File: src/rtl/exc_ctrl_if.sv
// WB-stage exception sequencer bus: pipeline/CP0 inputs and commit/redirect outputs.
// The master modport is the pipeline side and the slave modport is the sequencer.
interface exc_ctrl_if;
    logic        wb_valid;
    logic [7:0]  wb_exc_vec;
    logic        wb_eret;
    logic [31:0] wb_pc;
    logic        wb_is_bd;
    logic        status_ie;
    logic        status_exl;
    logic [7:0]  status_im;
    logic [1:0]  cause_ip_sw;
    logic [31:0] epc_in;
    logic [5:0]  ext_int;
    logic        compare_we;
    logic [31:0] compare_wdata;
    logic        fetch_ready;
    logic        exc_commit;
    logic        eret_commit;
    logic [4:0]  exc_code;
    logic [31:0] exc_epc;
    logic        exc_bd;
    logic        flush;
    logic        redirect_valid;
    logic [31:0] redirect_pc;
    logic        int_pending;
    logic [31:0] count_out;

    modport master (
        output wb_valid, wb_exc_vec, wb_eret, wb_pc, wb_is_bd, status_ie, status_exl,
               status_im, cause_ip_sw, epc_in, ext_int, compare_we, compare_wdata, fetch_ready,
        input  exc_commit, eret_commit, exc_code, exc_epc, exc_bd, flush, redirect_valid,
               redirect_pc, int_pending, count_out
    );
    modport slave (
        input  wb_valid, wb_exc_vec, wb_eret, wb_pc, wb_is_bd, status_ie, status_exl,
               status_im, cause_ip_sw, epc_in, ext_int, compare_we, compare_wdata, fetch_ready,
        output exc_commit, eret_commit, exc_code, exc_epc, exc_bd, flush, redirect_valid,
               redirect_pc, int_pending, count_out
    );
endinterface

File: src/rtl/exc_ctrl.sv
// Exception/ERET sequencer for the WB-stage CP0: commit pulse, flush, fetch redirect,
// plus the Count/Compare timer and the interrupt-pending tag for decode.
module exc_ctrl #(
    parameter logic [31:0] EXC_VECTOR   = 32'hBFC00380,
    parameter int unsigned FLUSH_CYCLES = 2
) (
    input logic       clk,
    input logic       rst,
    exc_ctrl_if.slave bus
);
    typedef enum logic [1:0] {IDLE, FLUSH, REDIRECT} state_t;

    localparam logic [3:0] FLUSH_INIT = 4'(FLUSH_CYCLES);

    state_t      state, state_n;
    logic [3:0]  cnt, cnt_n;
    logic [31:0] target, target_n;
    logic        exc_commit_q, exc_commit_n;
    logic        eret_commit_q, eret_commit_n;
    logic [4:0]  code_q, code_n, code_sel;
    logic [31:0] epc_q, epc_n;
    logic        bd_q, bd_n;
    logic        exc, ert;

    logic [31:0] count, compare;
    logic        half, timer_ip;
    logic [7:0]  ip;

    assign exc = bus.wb_valid & (|bus.wb_exc_vec);
    assign ert = bus.wb_valid & bus.wb_eret & ~exc;

    // Vector bits: {ADES,ADEL_D,OV,INT,SYSCALL,BREAK,RI,ADEL_F}
    always_comb begin
        code_sel = 5'd0;
        if      (bus.wb_exc_vec[4]) code_sel = 5'd0;
        else if (bus.wb_exc_vec[0]) code_sel = 5'd4;
        else if (bus.wb_exc_vec[1]) code_sel = 5'd10;
        else if (bus.wb_exc_vec[2]) code_sel = 5'd9;
        else if (bus.wb_exc_vec[3]) code_sel = 5'd8;
        else if (bus.wb_exc_vec[5]) code_sel = 5'd12;
        else if (bus.wb_exc_vec[6]) code_sel = 5'd4;
        else if (bus.wb_exc_vec[7]) code_sel = 5'd5;
    end

    always_comb begin
        state_n       = state;
        cnt_n         = cnt;
        target_n      = target;
        exc_commit_n  = 1'b0;
        eret_commit_n = 1'b0;
        code_n        = code_q;
        epc_n         = epc_q;
        bd_n          = bd_q;
        case (state)
            IDLE: begin
                if (exc) begin
                    exc_commit_n = 1'b1;
                    code_n       = code_sel;
                    epc_n        = bus.wb_is_bd ? bus.wb_pc - 32'd4 : bus.wb_pc;
                    bd_n         = bus.wb_is_bd;
                    target_n     = EXC_VECTOR;
                    cnt_n        = FLUSH_INIT;
                    state_n      = FLUSH;
                end else if (ert) begin
                    eret_commit_n = 1'b1;
                    target_n      = bus.epc_in;
                    cnt_n         = FLUSH_INIT;
                    state_n       = FLUSH;
                end
            end
            // WB contents are being killed here, so any new trigger is dropped
            FLUSH: begin
                if (cnt == 4'd0) state_n = REDIRECT;
                else             cnt_n   = cnt - 4'd1;
            end
            REDIRECT: if (bus.fetch_ready) state_n = IDLE;
            default:  state_n = IDLE;
        endcase
    end

    always_ff @(posedge clk) begin
        if (rst) begin
            state         <= IDLE;
            cnt           <= 4'd0;
            target        <= 32'd0;
            exc_commit_q  <= 1'b0;
            eret_commit_q <= 1'b0;
            code_q        <= 5'd0;
            epc_q         <= 32'd0;
            bd_q          <= 1'b0;
        end else begin
            state         <= state_n;
            cnt           <= cnt_n;
            target        <= target_n;
            exc_commit_q  <= exc_commit_n;
            eret_commit_q <= eret_commit_n;
            code_q        <= code_n;
            epc_q         <= epc_n;
            bd_q          <= bd_n;
        end
    end

    // Count ticks every other clk; a Compare write always beats a same-cycle match
    always_ff @(posedge clk) begin
        if (rst) begin
            count    <= 32'd0;
            compare  <= 32'hFFFF_FFFF;
            half     <= 1'b0;
            timer_ip <= 1'b0;
        end else begin
            half <= ~half;
            if (half) count <= count + 32'd1;
            if (bus.compare_we) begin
                compare  <= bus.compare_wdata;
                timer_ip <= 1'b0;
            end else if (half && count == compare) begin
                timer_ip <= 1'b1;
            end
        end
    end

    assign ip = {timer_ip | bus.ext_int[5], bus.ext_int[4:0], bus.cause_ip_sw};

    assign bus.exc_commit     = exc_commit_q;
    assign bus.eret_commit    = eret_commit_q;
    assign bus.exc_code       = code_q;
    assign bus.exc_epc        = epc_q;
    assign bus.exc_bd         = bd_q;
    assign bus.flush          = (state != IDLE);
    assign bus.redirect_valid = (state == REDIRECT);
    assign bus.redirect_pc    = target;
    assign bus.int_pending    = bus.status_ie & ~bus.status_exl & (|(ip & bus.status_im));
    assign bus.count_out      = count;
endmodule

File: src/flat_wrapper.sv
// flat-port wrapper written by rule: the top's interface ports become plain ports
module exc_ctrl_flat 
#(
    parameter logic [31:0] EXC_VECTOR   = 32'hBFC00380,
    parameter int unsigned FLUSH_CYCLES = 2
)
  (clk, rst, bus_wb_valid, bus_wb_exc_vec, bus_wb_eret, bus_wb_pc, bus_wb_is_bd, bus_status_ie, bus_status_exl, bus_status_im, bus_cause_ip_sw, bus_epc_in, bus_ext_int, bus_compare_we, bus_compare_wdata, bus_fetch_ready, bus_exc_commit, bus_eret_commit, bus_exc_code, bus_exc_epc, bus_exc_bd, bus_flush, bus_redirect_valid, bus_redirect_pc, bus_int_pending, bus_count_out);
  exc_ctrl_if bus_i ();
  input logic clk;
  input logic rst;
  input wire logic [$bits(bus_i.wb_valid)-1:0] bus_wb_valid;
  input wire logic [$bits(bus_i.wb_exc_vec)-1:0] bus_wb_exc_vec;
  input wire logic [$bits(bus_i.wb_eret)-1:0] bus_wb_eret;
  input wire logic [$bits(bus_i.wb_pc)-1:0] bus_wb_pc;
  input wire logic [$bits(bus_i.wb_is_bd)-1:0] bus_wb_is_bd;
  input wire logic [$bits(bus_i.status_ie)-1:0] bus_status_ie;
  input wire logic [$bits(bus_i.status_exl)-1:0] bus_status_exl;
  input wire logic [$bits(bus_i.status_im)-1:0] bus_status_im;
  input wire logic [$bits(bus_i.cause_ip_sw)-1:0] bus_cause_ip_sw;
  input wire logic [$bits(bus_i.epc_in)-1:0] bus_epc_in;
  input wire logic [$bits(bus_i.ext_int)-1:0] bus_ext_int;
  input wire logic [$bits(bus_i.compare_we)-1:0] bus_compare_we;
  input wire logic [$bits(bus_i.compare_wdata)-1:0] bus_compare_wdata;
  input wire logic [$bits(bus_i.fetch_ready)-1:0] bus_fetch_ready;
  output wire logic [$bits(bus_i.exc_commit)-1:0] bus_exc_commit;
  output wire logic [$bits(bus_i.eret_commit)-1:0] bus_eret_commit;
  output wire logic [$bits(bus_i.exc_code)-1:0] bus_exc_code;
  output wire logic [$bits(bus_i.exc_epc)-1:0] bus_exc_epc;
  output wire logic [$bits(bus_i.exc_bd)-1:0] bus_exc_bd;
  output wire logic [$bits(bus_i.flush)-1:0] bus_flush;
  output wire logic [$bits(bus_i.redirect_valid)-1:0] bus_redirect_valid;
  output wire logic [$bits(bus_i.redirect_pc)-1:0] bus_redirect_pc;
  output wire logic [$bits(bus_i.int_pending)-1:0] bus_int_pending;
  output wire logic [$bits(bus_i.count_out)-1:0] bus_count_out;
  assign bus_i.wb_valid = bus_wb_valid;
  assign bus_i.wb_exc_vec = bus_wb_exc_vec;
  assign bus_i.wb_eret = bus_wb_eret;
  assign bus_i.wb_pc = bus_wb_pc;
  assign bus_i.wb_is_bd = bus_wb_is_bd;
  assign bus_i.status_ie = bus_status_ie;
  assign bus_i.status_exl = bus_status_exl;
  assign bus_i.status_im = bus_status_im;
  assign bus_i.cause_ip_sw = bus_cause_ip_sw;
  assign bus_i.epc_in = bus_epc_in;
  assign bus_i.ext_int = bus_ext_int;
  assign bus_i.compare_we = bus_compare_we;
  assign bus_i.compare_wdata = bus_compare_wdata;
  assign bus_i.fetch_ready = bus_fetch_ready;
  assign bus_exc_commit = bus_i.exc_commit;
  assign bus_eret_commit = bus_i.eret_commit;
  assign bus_exc_code = bus_i.exc_code;
  assign bus_exc_epc = bus_i.exc_epc;
  assign bus_exc_bd = bus_i.exc_bd;
  assign bus_flush = bus_i.flush;
  assign bus_redirect_valid = bus_i.redirect_valid;
  assign bus_redirect_pc = bus_i.redirect_pc;
  assign bus_int_pending = bus_i.int_pending;
  assign bus_count_out = bus_i.count_out;
  exc_ctrl #(.EXC_VECTOR(EXC_VECTOR), .FLUSH_CYCLES(FLUSH_CYCLES)) u_core (.clk(clk), .rst(rst), .bus(bus_i));
endmodule
File: config.mk
export PLATFORM = ihp-sg13g2
export DESIGN_NAME = exc_ctrl_flat
export DESIGN_NICKNAME = d
export VERILOG_FILES = /design/src/rtl/exc_ctrl_if.sv /design/src/rtl/exc_ctrl.sv /design/src/flat_wrapper.sv
export SDC_FILE = /design/constraint.sdc
export NUM_CORES = 1
export LEC_CHECK = 0
export ABC_AREA = 1
export ABC_CLOCK_PERIOD_IN_PS = 2400
export BUFFER_PORTS_ARGS = -buffer_cell sg13g2_buf_2
export CORE_UTILIZATION = 30
export CTS_CLUSTER_DIAMETER = 200
export CTS_CLUSTER_SIZE = 6
export DETAILED_ROUTE_END_ITERATION = 8
export SYNTH_ARGS = -nofsm -noshare
export SYNTH_HDL_FRONTEND = slang
export SYNTH_SLANG_ARGS = --single-unit
File: constraint.sdc
create_clock -name clk -period 2.4 [get_ports clk]
set_input_delay 0.36 -clock clk [delete_from_list [all_inputs] [get_ports clk]]
set_output_delay 0.36 -clock clk [all_outputs]
set_load 0.005 [all_outputs]
Word-level counts from Yosys, hierarchy flattened
Cells that the tools add are included.

storage, ports and cells
  input port bits = 129
  bits in registers = 144
  output and inout port bits = 107
  logic and storage cells = 70

operators by class
  reduce and logical (&&, ||, !) cells = 15
  $add $sub $neg = 3
  bitwise gates (word level) = 11
  mux-type cells = 22
  eq/ne operators = 7

operator list
  operator                 count
  $mux W32                 3
  $mux W5                  7
  $add A32 B1 Y32 const B  1
  $eq A32 B32 Y1           1
  $sub A32 B3 Y32 const B  1
  $reduce_or A8 Y1         2
  $mux W4                  3
  $and A8 B8 Y8            1
  $mux W2                  4
  $pmux W4 S2              1
  $pmux W2 S3              1
  $reduce_and A3 Y1        2
  $reduce_bool A2 Y1       3
  $and A1 B1 Y1            5
  $logic_not A4 Y1         1
  $ne A2 B2 Y1 const B     2
  $not A1 Y1               4
  $reduce_and A2 Y1        2
  $reduce_or A2 Y1         2
  $sub A4 B1 Y4 const B    1
  $mux W3                  1
  $ne A3 B1 Y1 const B     1
  $reduce_or A3 Y1         1
  $eq A2 B1 Y1 const B     1
  other kinds (6)          7

Logic depth before layout (Yosys ltp)
Gate-level depths: netlist of run 1.

  word-level depth = 8
  depth in mapped cells = 15
  mapped depth without buffers = 14

Worst setup path after synthesis of run 1
Ideal clock, no wire load.

  path type = input-to-reg
  from = input port bus_wb_pc[2]
  to = register u_core.epc_q[20] (netlist: u_core.bus.exc_epc[20])
  library setup time = 0.130 ns
  cell stages on the path = 11
  arrival time = 1.620 ns
  data required time = 2.270 ns
  path slack = 0.649 ns
  path buffers = 0
  cells stage by stage = nor3_2 -> nand4_1 -> nor3_2 -> nand2_2 -> nor2_2 -> inv_4 -> nor3_2 -> nand2_2 -> nor4_2 -> xnor2_1 -> a22oi_1

on the way
  cells in the longest elaborated chain, start to end = 2

RTL lines
  element               line                text
  start, declared       flat_wrapper.sv:14  input wire logic [$bits(bus_i.wb_pc)-1:0] bus_wb_pc;
  $sub A32 B3 Y32       exc_ctrl.sv:59      epc_n = bus.wb_is_bd ? bus.wb_pc - 32'd4 : bus.wb_pc;
  $mux W32              exc_ctrl.sv:59
  end signal, assigned  exc_ctrl.sv:98      epc_q <= epc_n;
  end, declared         exc_ctrl.sv:21      logic [31:0] epc_q, epc_n;

Every way passes these cells.
A chain may end at the register's enable or synchronous reset.

Worst setup path after layout of run 1
  from = register u_core.count[19] (netlist: u_core.bus.count_out[19])
  to = register u_core.count[30] (netlist: u_core.bus.count_out[30])

on the way
  cells in the longest elaborated chain, start to end = 1

RTL lines
  element                 line             text
  start, declared         exc_ctrl.sv:25   logic [31:0] count, compare;
  start signal, assigned  exc_ctrl.sv:112  if (half) count <= count + 32'd1;
  $add A32 B1 Y32         exc_ctrl.sv:112

Every way passes these cells.

==> results of run 1 <==
metrics by stage:
step                      cell area, µm²  utilization (%)  hold WS [ns]  power [mW]
after global routing               17820            42.10        0.1380       8.139
after global placement             16230            38.35        0.2701       4.953
after CTS                          17820            42.10        0.1434       7.862
final                              17820            42.10        0.1639       7.814
after detailed placement           16230            38.35        0.2691       4.974
after floorplan                    14010                -        0.2554       4.379
logic make-up (layout without fill, tap and decap cells):
group | after synthesis | in the layout | share of synthesized area [%]
compound gates | 189 | 189 | 13.72
xor+xnor | 16 | 16 | 1.790
buf+inv | 148 | 462 | 6.991
flops | 143 | 143 | 53.98
other cells | 2 | 144 | 0.1119
simple gates | 355 | 355 | 23.40
flip-flops by register name, indices dropped and copies added, names as in the netlist:
name and flops:
u_core.bus.count_out 32, u_core.bus.eret_commit 1, u_core.bus.exc_bd 1, u_core.bus.exc_code 4, u_core.bus.exc_commit 1, u_core.bus.exc_epc 32
u_core.bus.redirect_pc 32, u_core.cnt 4, u_core.compare 32, u_core.half 1, u_core.state 2, u_core.timer_ip 1
critical path, delay by kind of cell (launching register included):
family / cells / cell delay (ns)
simple gates: 9 / 1.49
flops: 1 / 0.24
compound gates: 1 / 0.08
buf+inv: 1 / 0.07
power groups by stage:
stage	clock (mW)	sequential (mW)	combinational (mW)
after floorplan	0	3.81	0.568
after global placement	0	3.84	1.11
after detailed placement	0	3.85	1.13
after CTS	2.91	3.82	1.13
after global routing	3.02	3.85	1.26
final	2.87	3.82	1.12
worst min path at each step:
stage | slack (ns) | to | cells past startpoint | start
finish | 0.16 | u_core.bus.exc_commit | 2 | rst
global route | 0.14 | u_core.bus.exc_epc[0] | 3 | bus_wb_pc[0]
CTS | 0.14 | u_core.bus.exc_epc[0] | 3 | bus_wb_pc[0]
detailed placement | 0.27 | u_core.cnt[3] | 2 | u_core.cnt[3]
global placement | 0.27 | u_core.cnt[3] | 2 | u_core.cnt[3]
floorplan | 0.26 | u_core.cnt[3] | 2 | u_core.cnt[3]
cells in the final DEF (no fill, tap or decap), types with 5 or more instances in the layout:
cell | synthesis | routed
buf_2 | 1 | 235
dfrbpq_1 | 143 | 143
tiehi | 1 | 143
inv_1 | 106 | 121
nand2_1 | 103 | 103
nor2_1 | 89 | 89
a21oi_1 | 85 | 85
o21ai_1 | 71 | 71
buf_1 | 38 | 55
nor3_1 | 52 | 52
nand3_1 | 41 | 41
buf_8 | 1 | 33
a22oi_1 | 30 | 30
buf_16 | 0 | 16
nand4_1 | 14 | 14
nor4_1 | 12 | 12
xnor2_1 | 12 | 12
nand2b_1 | 9 | 9
nor2b_1 | 7 | 7
nand3b_1 | 5 | 5
per-layer routing:
layer   routed length (µm)  share of wire [%]  GRT usage (%)  vias up
Metal4                 729                2.2              0        0
Metal5                   0                  0              0        -
Metal3               15530                 46          12.35      115
Metal1                   -                  -              -     3732
Metal2               17150                 51          18.10     3086
cell type report:
type                    count  area share (%)
flip-flops and latches    143           39.32
multi-input cells         560           28.35
repair buffers            290           14.21
clock buffers              49           8.442
tie cells                 144           5.866
inverters                 108           3.360
clock inverters            15          0.4582
==> metrics.md, run 1 <==
| Metric | Value |
|---|---|
| Status | finished with violations |
| Failing checks | max-fanout violations |
| Post-DP HPWL | between 20000 and 30000 µm |
| CP max-delay cell | nor4_1 |
| CTS tree | done |
| Yosys warns | 1 |
| VDD IR max | just over 10 mV |
| Syn Inst Count | roughly 850 |
| # IOs | between 200 and 250 |
| Max cap viols | 0 |
| Setup-failing EPs final | 0 |
| DRC viols | 0 |
| Clock network fraction of total power | a little under two fifths |
| Pins Over Slew Limit | 0 |
| DIE HEIGHT | 243.0 µm |
| Min Tclk post-route | 2.000 ns |
| Crit path DAT | 2.24 ns |
| Post-route setup slack | 0.4001 ns |
| DRT Pass-1 Iters | 4 |
| Syn Std Cell Area | ~13000 µm² |
| Skew-Pair Late Insertion Delay | 0.37 ns |
| Routed WL | 33410 µm |
| Inserted tap cell count | 0 |
| Post-CTS setup buffer count | 0 |
| Hold Buf Count CTS | 0 |
| Synth top area cells | dfrbpq_1 (54%), a21oi_1 (5.9%), nand2_1 (5.8%), nor2_1 (5.0%), o21ai_1 (5.0%) |
| Worst Path Max Fanout | 5 |
| Count of cell types in the netlist | 31 |
| # diodes | 0 |
| Dpl cells | 1245 |
| Core area | 42330 µm² |
| Most frequent cell after synthesis | dfrbpq_1 |
| Die ar. | between 50000 and 60000 µm² |
| Cell Rows | 54 |
| Switch share | 21.63% |
| CP Data Required Time | 2.64 ns |
| Worst path most repeated cell | nand2_1 |
| Most frequent cells after synthesis | dfrbpq_1 (143), inv_1 (106), nand2_1 (103) |
| Clock Pin Slew Worst Setup and Hold Paths | around 0.020 ns |
| Initial antenna violation count | 0 |
| CTS Root Cell | buf_8 |
| Logic gate share of total power | 14.4% |
| Pins over their fanout limit | 1 |
| Clk sink count | ~140 |
| Hold violation count in the final report | 0 |
| Leak | 1621 nW |
| CP endpoint | u_core.bus.count_out[30] |
| Max H-tree Level | 5 |
| Clock Skews | 0.004931 ns |
| GRT Util Overall | about 7.5% |
| Global placement routability congestion | 0.5970 |
| First DRT Iteration DRCs | 386 |
| Slowest Stage Delay on Critical Path | 0.30 ns |
| R2r setup slk | 0.40 ns |
| Post-synthesis sequential area ratio | 53.98% |
| Worst Tran Pin Value | 0.3754 ns |
| FILL cells | about 2700 |
| Area leader, netlist | dfrbpq_1 |
| Synth Register Bits | 143 |
| Initial Util | 30.66% |
| Vias in the first global route | between 7000 and 8000 |
| Global route overflow | 0 |
| Crit. End Element | register |
| Setup crit start kind | register |
| # nets final | 1425 |
| Yosys top cell area share | 53.98% |
| P_int | 6.122 mW |
| First-pass GRT wire length | approximately 50000 µm |
| Area Overhead vs Synth | 37.28% |
| Predominant post-synthesis flop cell | dfrbpq_1 |
| Sequential cell fraction of total power | 48.9% |
| Critical path origin | u_core.bus.count_out[19] |
| RSZ-0062 raised after global routing | false |
| Die X | 243.0 µm |
| Pwr Density | between 400 and 500 nW/µm² |
| Multi-input logic area | 5051 µm² |
| Worst R2R End | u_core.bus.count_out[30] |
| Relative slew slack | 85.03% |
| Vias | 6933 |
| Mapped Avg Cell Area | around 15 µm² |
| FF+latch area | 7005 µm² |
| Net Switching | 1.690 mW |
| Share of layout cells above drive strength 1 | 23.15% |
| Worst r2r src | u_core.bus.count_out[19] |
| TritonCTS Buffers | a little under 50 |
| Setup WS pre-CTS | between 0.2 and 0.25 ns |
| Via density | 5.296 |
| Post-cts resize count | 0 |
| Crit Path Category | register to register |
| Final std cells w/o fill | ~1300 |
| Largest net degree at the start of global routing | 17 |
| Post-route ant nets | 0 |
| Reg2Reg Depth | 11 |
| Clk buf depth | 3 |
| Port bufs | 234 |
| Critical Path, Cell by Cell | inv_1 > nor3_1 > nand2_1 > nor4_1 > and2_1 > nand2_1 > nor3_1 > nand2_1 > nor4_1 > nand2_1 > a21oi_1 |
| Drt wl/cell | 25.52 µm |
| F_max | between 500 and 600 MHz |
| Setup tns final | 0 ns |
| Final worst path period share | a little over four fifths |
| Hold/Removal Path Class | primary input to register |
Note: power is estimated with default switching activity, not from simulation.
==> inputs of run 2 (changes only) <==
Settings changed: ABC_CLOCK_PERIOD_IN_PS 2400 to 2100.
Clock period 2.4 ns to 2.1 ns, I/O delays scaled along.
==> metrics.md, run 2 (synthesis gave the netlist of run 1 again) <==
| Metric | Value |
|---|---|
| CTS Root Cell | buf_8 (unchanged) |
| DRC viols | 0 (unchanged) |
| Failing checks | max-fanout violations (unchanged) |
| Hold violation count in the final report | 0 (unchanged) |
| Status | finished with violations (unchanged) |
| Crit Path Category | register to register (unchanged) |
| # nets final | 1436 (was 1425) |
| DRT Pass-1 Iters | 5 (was 4) |
| FILL cells | 2685 (was 2659) |
| Port bufs | 234 (unchanged) |
| Area Overhead vs Synth | 38.11% (was 37.28%) |
| Final worst path period share | 88.92% (was 83.33%) |
| Vias in the first global route | 7352 (was 7176) |
| DIE HEIGHT | 243.0 µm (unchanged) |
| Worst Tran Pin Value | 0.2355 ns (was 0.3754 ns) |
| Setup crit start kind | register (unchanged) |
| Share of layout cells above drive strength 1 | 23.33% (was 23.15%) |
| Skew-Pair Late Insertion Delay | 0.37 ns (about the same) |
| Post-cts resize count | 0 (unchanged) |
| Pwr Density | 498.7 nW/µm² (was 438.6 nW/µm²) |
| Global placement routability congestion | 0.5974 (was 0.5970) |
| TritonCTS Buffers | 49 (unchanged) |
| Relative slew slack | 90.61% (was 85.03%) |
| Pins over their fanout limit | 1 (unchanged) |
| Clk buf depth | 3 (unchanged) |
| Post-DP HPWL | 27810 µm (was 27520 µm) |
| Min Tclk post-route | 1.867 ns (was 2.000 ns) |
| Crit. End Element | register (unchanged) |
| Via density | 5.293 (was 5.296) |
| FF+latch area | 7005 µm² (unchanged) |
| Post-route ant nets | 0 (unchanged) |
| Vias | 6987 (was 6933) |
| Initial antenna violation count | 0 (unchanged) |
| Leak | 1610 nW (was 1621 nW) |
| R2r setup slk | 0.23 ns (was 0.40 ns) |
| Global route overflow | 0 (unchanged) |
| Multi-input logic area | 5073 µm² (was 5051 µm²) |
| # IOs | 236 (unchanged) |
| Setup tns final | 0 ns (unchanged) |
| Max cap viols | 0 (unchanged) |
| Hold/Removal Path Class | primary input to register (unchanged) |
| Cell Rows | 54 (unchanged) |
| Setup-failing EPs final | 0 (unchanged) |
| Routed WL | 33430 µm (was 33410 µm) |
| Drt wl/cell | 25.32 µm (was 25.52 µm) |
| # diodes | 0 (unchanged) |
| First-pass GRT wire length | 50680 µm (was 50490 µm) |
| CTS tree | done (unchanged) |
| Die X | 243.0 µm (unchanged) |
| Clk sink count | 143 (unchanged) |
| GRT Util Overall | 7.519% (was 7.480%) |
| Core area | 42330 µm² (unchanged) |
| Inserted tap cell count | 0 (unchanged) |
| Die ar. | 59050 µm² (unchanged) |
| Largest net degree at the start of global routing | 17 (unchanged) |
| Final hold slack | 0.1156 ns (was 0.1639 ns) |
| First DRT Iteration DRCs | 351 (was 386) |
| Most frequent cells in the layout | buf_2 (238), dfrbpq_1 (143), tiehi (143) (was buf_2 (235), dfrbpq_1 (143), tiehi (143)) |
| Initial Util | 30.66% (unchanged) |
| F_max | 535.5 MHz (was 500.0 MHz) |
| CP Data Required Time | 2.35 ns (was 2.64 ns) |
| VDD IR max | 7.644 mV (was 10.13 mV) |
| Max H-tree Level | 5 (unchanged) |
| Clock Pin Slew Worst Setup and Hold Paths | 0.03 ns (was 0.02 ns) |
| Power Total | 8.939 mW (was 7.814 mW) |
| Clock Skews | 0.006620 ns (was 0.004931 ns) |
| Post-CTS setup buffer count | 0 (unchanged) |
| RSZ-0062 raised after global routing | false (unchanged) |
| Crit path DAT | 2.11 ns (was 2.24 ns) |
| Commonest non-fill, non-tap cell in the layout | buf_2 (unchanged) |
| Hold Buf Count CTS | 0 (unchanged) |
| Pins Over Slew Limit | 0 (unchanged) |
| Worst Path Max Fanout | 5 (unchanged) |
## run 2: where the power goes
group,switching [mW],internal (mW)
clock network,1.00,2.28
logic,0.767,0.530
registers,0.157,4.20
## run 2: final timing paths
path / start / endpoint / depth (start not counted)
max: u_core.bus.count_out[0] / u_core.bus.count_out[19] / 14
min: bus_wb_pc[1] / u_core.bus.exc_epc[1] / 3
max reg2reg: u_core.bus.count_out[0] / u_core.bus.count_out[19] / 14
min reg2reg: u_core.cnt[3] / u_core.cnt[3] / 2
## run 2: final cells by class
type,count,share of cell area (%)
sequential,143,39.08
multi-input combinational,560,28.30
timing repair buffer,301,14.60
clock buffer,49,8.392
tie,144,5.831
inverter,108,3.340
clock inverter,15,0.4555
## run 2: metrics by stage
stage	area (µm²)	utilization (%)	cells	setup WS (ns)
final	17920	42.35	1320	0.2326
after global routing	17920	42.35	1320	0.01452
after CTS	17900	42.30	1320	0.1932
after detailed placement	16320	38.55	1256	0.1030
after global placement	16320	38.55	1256	0.2063
after floorplan	14010	-	995	0.3944
## run 2: layer usage
layer / routed length (µm) / up-vias / track usage (%)
Metal1: - / 3751 / -
Metal2: 16520 / 3101 / 17.85
Metal3: 15780 / 135 / 12.63
Metal4: 1128 / 0 / 0.07389
Metal5: 0 / - / 0
## run 2: critical path, stage by stage, from the launching register on
cell      delay [ns]
dfrbpq_1        0.25
nand2_1         0.10
nor2_1          0.16
nand2_1         0.14
nor2_2          0.11
nand2_1         0.10
nor2b_2         0.09
nand3_1         0.13
nor2_2          0.10
nand2_2         0.08
nor3_2          0.15
and3_1          0.18
nand2_1         0.08
nand2_1         0.04
nor2_1          0.04
==> inputs of run 3 (changes only) <==
Settings changed: RECOVER_POWER set to 100, SKIP_CTS_REPAIR_TIMING set to 1.
==> metrics.md, run 3 (synthesis gave the netlist of run 1 again) <==
| Metric | Value |
|---|---|
| Status | finished with violations (unchanged) |
| Failing checks | max-fanout violations (unchanged) |
| Leak | 1607 nW (was 1610 nW) |
| Post-DP HPWL | 27810 µm (unchanged) |
| Global placement routability congestion | 0.5974 (unchanged) |
| Drt wl/cell | 25.28 µm (was 25.32 µm) |
| Area Overhead vs Synth | 36.26% (was 38.11%) |
| P_int | 6.937 mW (was 7.012 mW) |
| Vias in the first global route | 7352 (unchanged) |
| Sequential cell fraction of total power | 49.1% (was 48.8%) |
| # diodes | 0 (unchanged) |
| Clock Skews | 0.007005 ns (was 0.006620 ns) |
| Clock Pin Slew Worst Setup and Hold Paths | 0.03 ns (about the same) |
| Final worst path period share | 89.48% (was 88.92%) |
| DRT Pass-1 Iters | 5 (unchanged) |
| Most frequent cells in the layout | buf_1 (175), dfrbpq_1 (143), tiehi (143) (was buf_2 (238), dfrbpq_1 (143), tiehi (143)) |
| VDD IR max | 7.219 mV (was 7.644 mV) |
| Clk sink count | 143 (unchanged) |
| Largest net degree at the start of global routing | 17 (unchanged) |
| Routed Metal3 length | 15800 µm (was 15780 µm) |
| Crit path DAT | 2.12 ns (was 2.11 ns) |
| TritonCTS Buffers | 49 (unchanged) |
| CTS Root Cell | buf_8 (unchanged) |
| Worst Tran Pin Value | 0.2929 ns (was 0.2355 ns) |
| Worst Path Max Fanout | 4 (was 5) |
| Setup-failing EPs final | 0 (unchanged) |
| Pins over their fanout limit | 1 (unchanged) |
| Setup crit start kind | primary input (was register) |
| Clock network fraction of total power | 37.0% (was 36.7%) |
| Inserted tap cell count | 0 (unchanged) |
| Pwr Density | 501.3 nW/µm² (was 498.7 nW/µm²) |
| CP Data Required Time | 2.34 ns (was 2.35 ns) |
| Commonest non-fill, non-tap cell in the layout | buf_1 (was buf_2) |
| Logic gate share of total power | 13.8% (was 14.5%) |
| First DRT Iteration DRCs | 393 (was 351) |
| Relative slew slack | 88.32% (was 90.61%) |
| Cell Rows | 54 (unchanged) |
| Via density | 5.311 (was 5.293) |
| Clk buf depth | 3 (unchanged) |
| # nets final | 1436 (unchanged) |
| Initial Util | 30.66% (unchanged) |
| Die ar. | 59050 µm² (unchanged) |
| Initial antenna violation count | 0 (unchanged) |
| Pins Over Slew Limit | 0 (unchanged) |
| Max H-tree Level | 5 (unchanged) |
| Routed WL | 33370 µm (was 33430 µm) |
| DRC viols | 0 (unchanged) |
| Crit. End Element | register (unchanged) |
| Metal2 wire length | 16440 µm (was 16520 µm) |
| Skew-Pair Late Insertion Delay | 0.37 ns (about the same) |
| Hold violation count in the final report | 0 (unchanged) |
| Min Tclk post-route | 1.879 ns (was 1.867 ns) |
| CTS tree | done (unchanged) |
| Core area | 42330 µm² (unchanged) |
| Port bufs | 234 (unchanged) |
| RSZ-0062 raised after global routing | false (unchanged) |
| Power Total | 8.866 mW (was 8.939 mW) |
| Crit Path Category | primary input to register (was register to register) |
| Hold/Removal Path Class | primary input to register (unchanged) |
| GRT Util Overall | 7.519% (unchanged) |
| DIE HEIGHT | 243.0 µm (unchanged) |
| Vias | 7010 (was 6987) |
| F_max | 532.2 MHz (was 535.5 MHz) |
| Die X | 243.0 µm (unchanged) |
| # IOs | 236 (unchanged) |
| Max cap viols | 0 (unchanged) |
| Setup tns final | 0 ns (unchanged) |
| Global route overflow | 0 (unchanged) |
| FILL cells | 2750 (was 2685) |
| Final hold slack | 0.1170 ns (was 0.1156 ns) |
| Switch share | 21.74% (was 21.54%) |
| Post-route ant nets | 0 (unchanged) |
| First-pass GRT wire length | 50680 µm (unchanged) |
| Metal4 WL | 1121 µm (was 1128 µm) |
| Net Switching | 1.927 mW (was 1.925 mW) |
| Share of layout cells above drive strength 1 | 14.39% (was 23.33%) |
[run 3: changes by cell type in the layout (fill, tap and decap cells not counted), moves of 2 or more]
cell | before | now
buf_2 | 238 | 126
nor2_1 | 89 | 91
nor3_1 | 52 | 54
nor2_2 | 4 | 2
nor3_2 | 4 | 2
buf_1 | 63 | 175
[run 3: area by class of cell]
class | count | area, µm² | share of cell area (%)
clock inverters | 15 | 81.65 | 0.4617
flip-flops and latches | 143 | 7005 | 39.61
repair buffers | 301 | 2413 | 13.65
inverters | 108 | 598.8 | 3.386
clock buffers | 49 | 1504 | 8.505
tie cells | 144 | 1045 | 5.909
multi-input cells | 560 | 5037 | 28.48
[run 3: final timing paths]
check / startpoint / slack, ns / cells after the start / endpoint
worst min register to register: u_core.cnt[3] / 0.27 / 2 / u_core.cnt[3]
worst min-delay path: bus_wb_pc[1] / 0.12 / 3 / u_core.bus.exc_epc[1]
worst max-delay path: bus_wb_is_bd / 0.22 / 13 / u_core.bus.exc_epc[20]
worst max register to register: u_core.bus.count_out[3] / 0.24 / 14 / u_core.bus.count_out[19]
[run 3: worst max-delay path, stage by stage]
cell     delay, ns
buf_2         0.08
inv_4         0.03
nor3_1        0.20
nand4_1       0.19
nor3_1        0.28
nand2_1       0.16
nor2_1        0.21
inv_4         0.06
nor3_2        0.13
nand2_2       0.11
nor4_2        0.15
xnor2_1       0.13
a22oi_1       0.06
[run 3: power groups by stage]
stage | clock network, mW | logic (mW) | registers [mW]
after CTS | 3.33 | 1.31 | 4.37
after detailed placement | 0 | 1.31 | 4.40
after global placement | 0 | 1.29 | 4.39
after floorplan | 0 | 0.650 | 4.36
final | 3.28 | 1.22 | 4.36
after global routing | 3.47 | 1.40 | 4.40
[run 3: layer usage]
| metal | vias up | share of wire [%] | global-route usage [%] |
|---|---|---|---|
| Metal1 | 3752 | - | - |
| Metal2 | 3097 | 49 | 17.85 |
| Metal3 | 161 | 47 | 12.63 |
| Metal4 | 0 | 3.4 | 0.07389 |
| Metal5 | - | 0 | 0 |
[run 3: stage by stage]
step           std cells  worst slack (ns)  util (%)  area, µm²
6_report            1320            0.2210     41.78      17690
4_1_cts             1320            0.1932     42.30      17900
3_5_place_dp        1256            0.1030     38.55      16320
5_1_grt             1320           0.01476     41.78      17690
3_3_place_gp        1256            0.2063     38.55      16320
2_1_floorplan        995            0.3944         -      14010
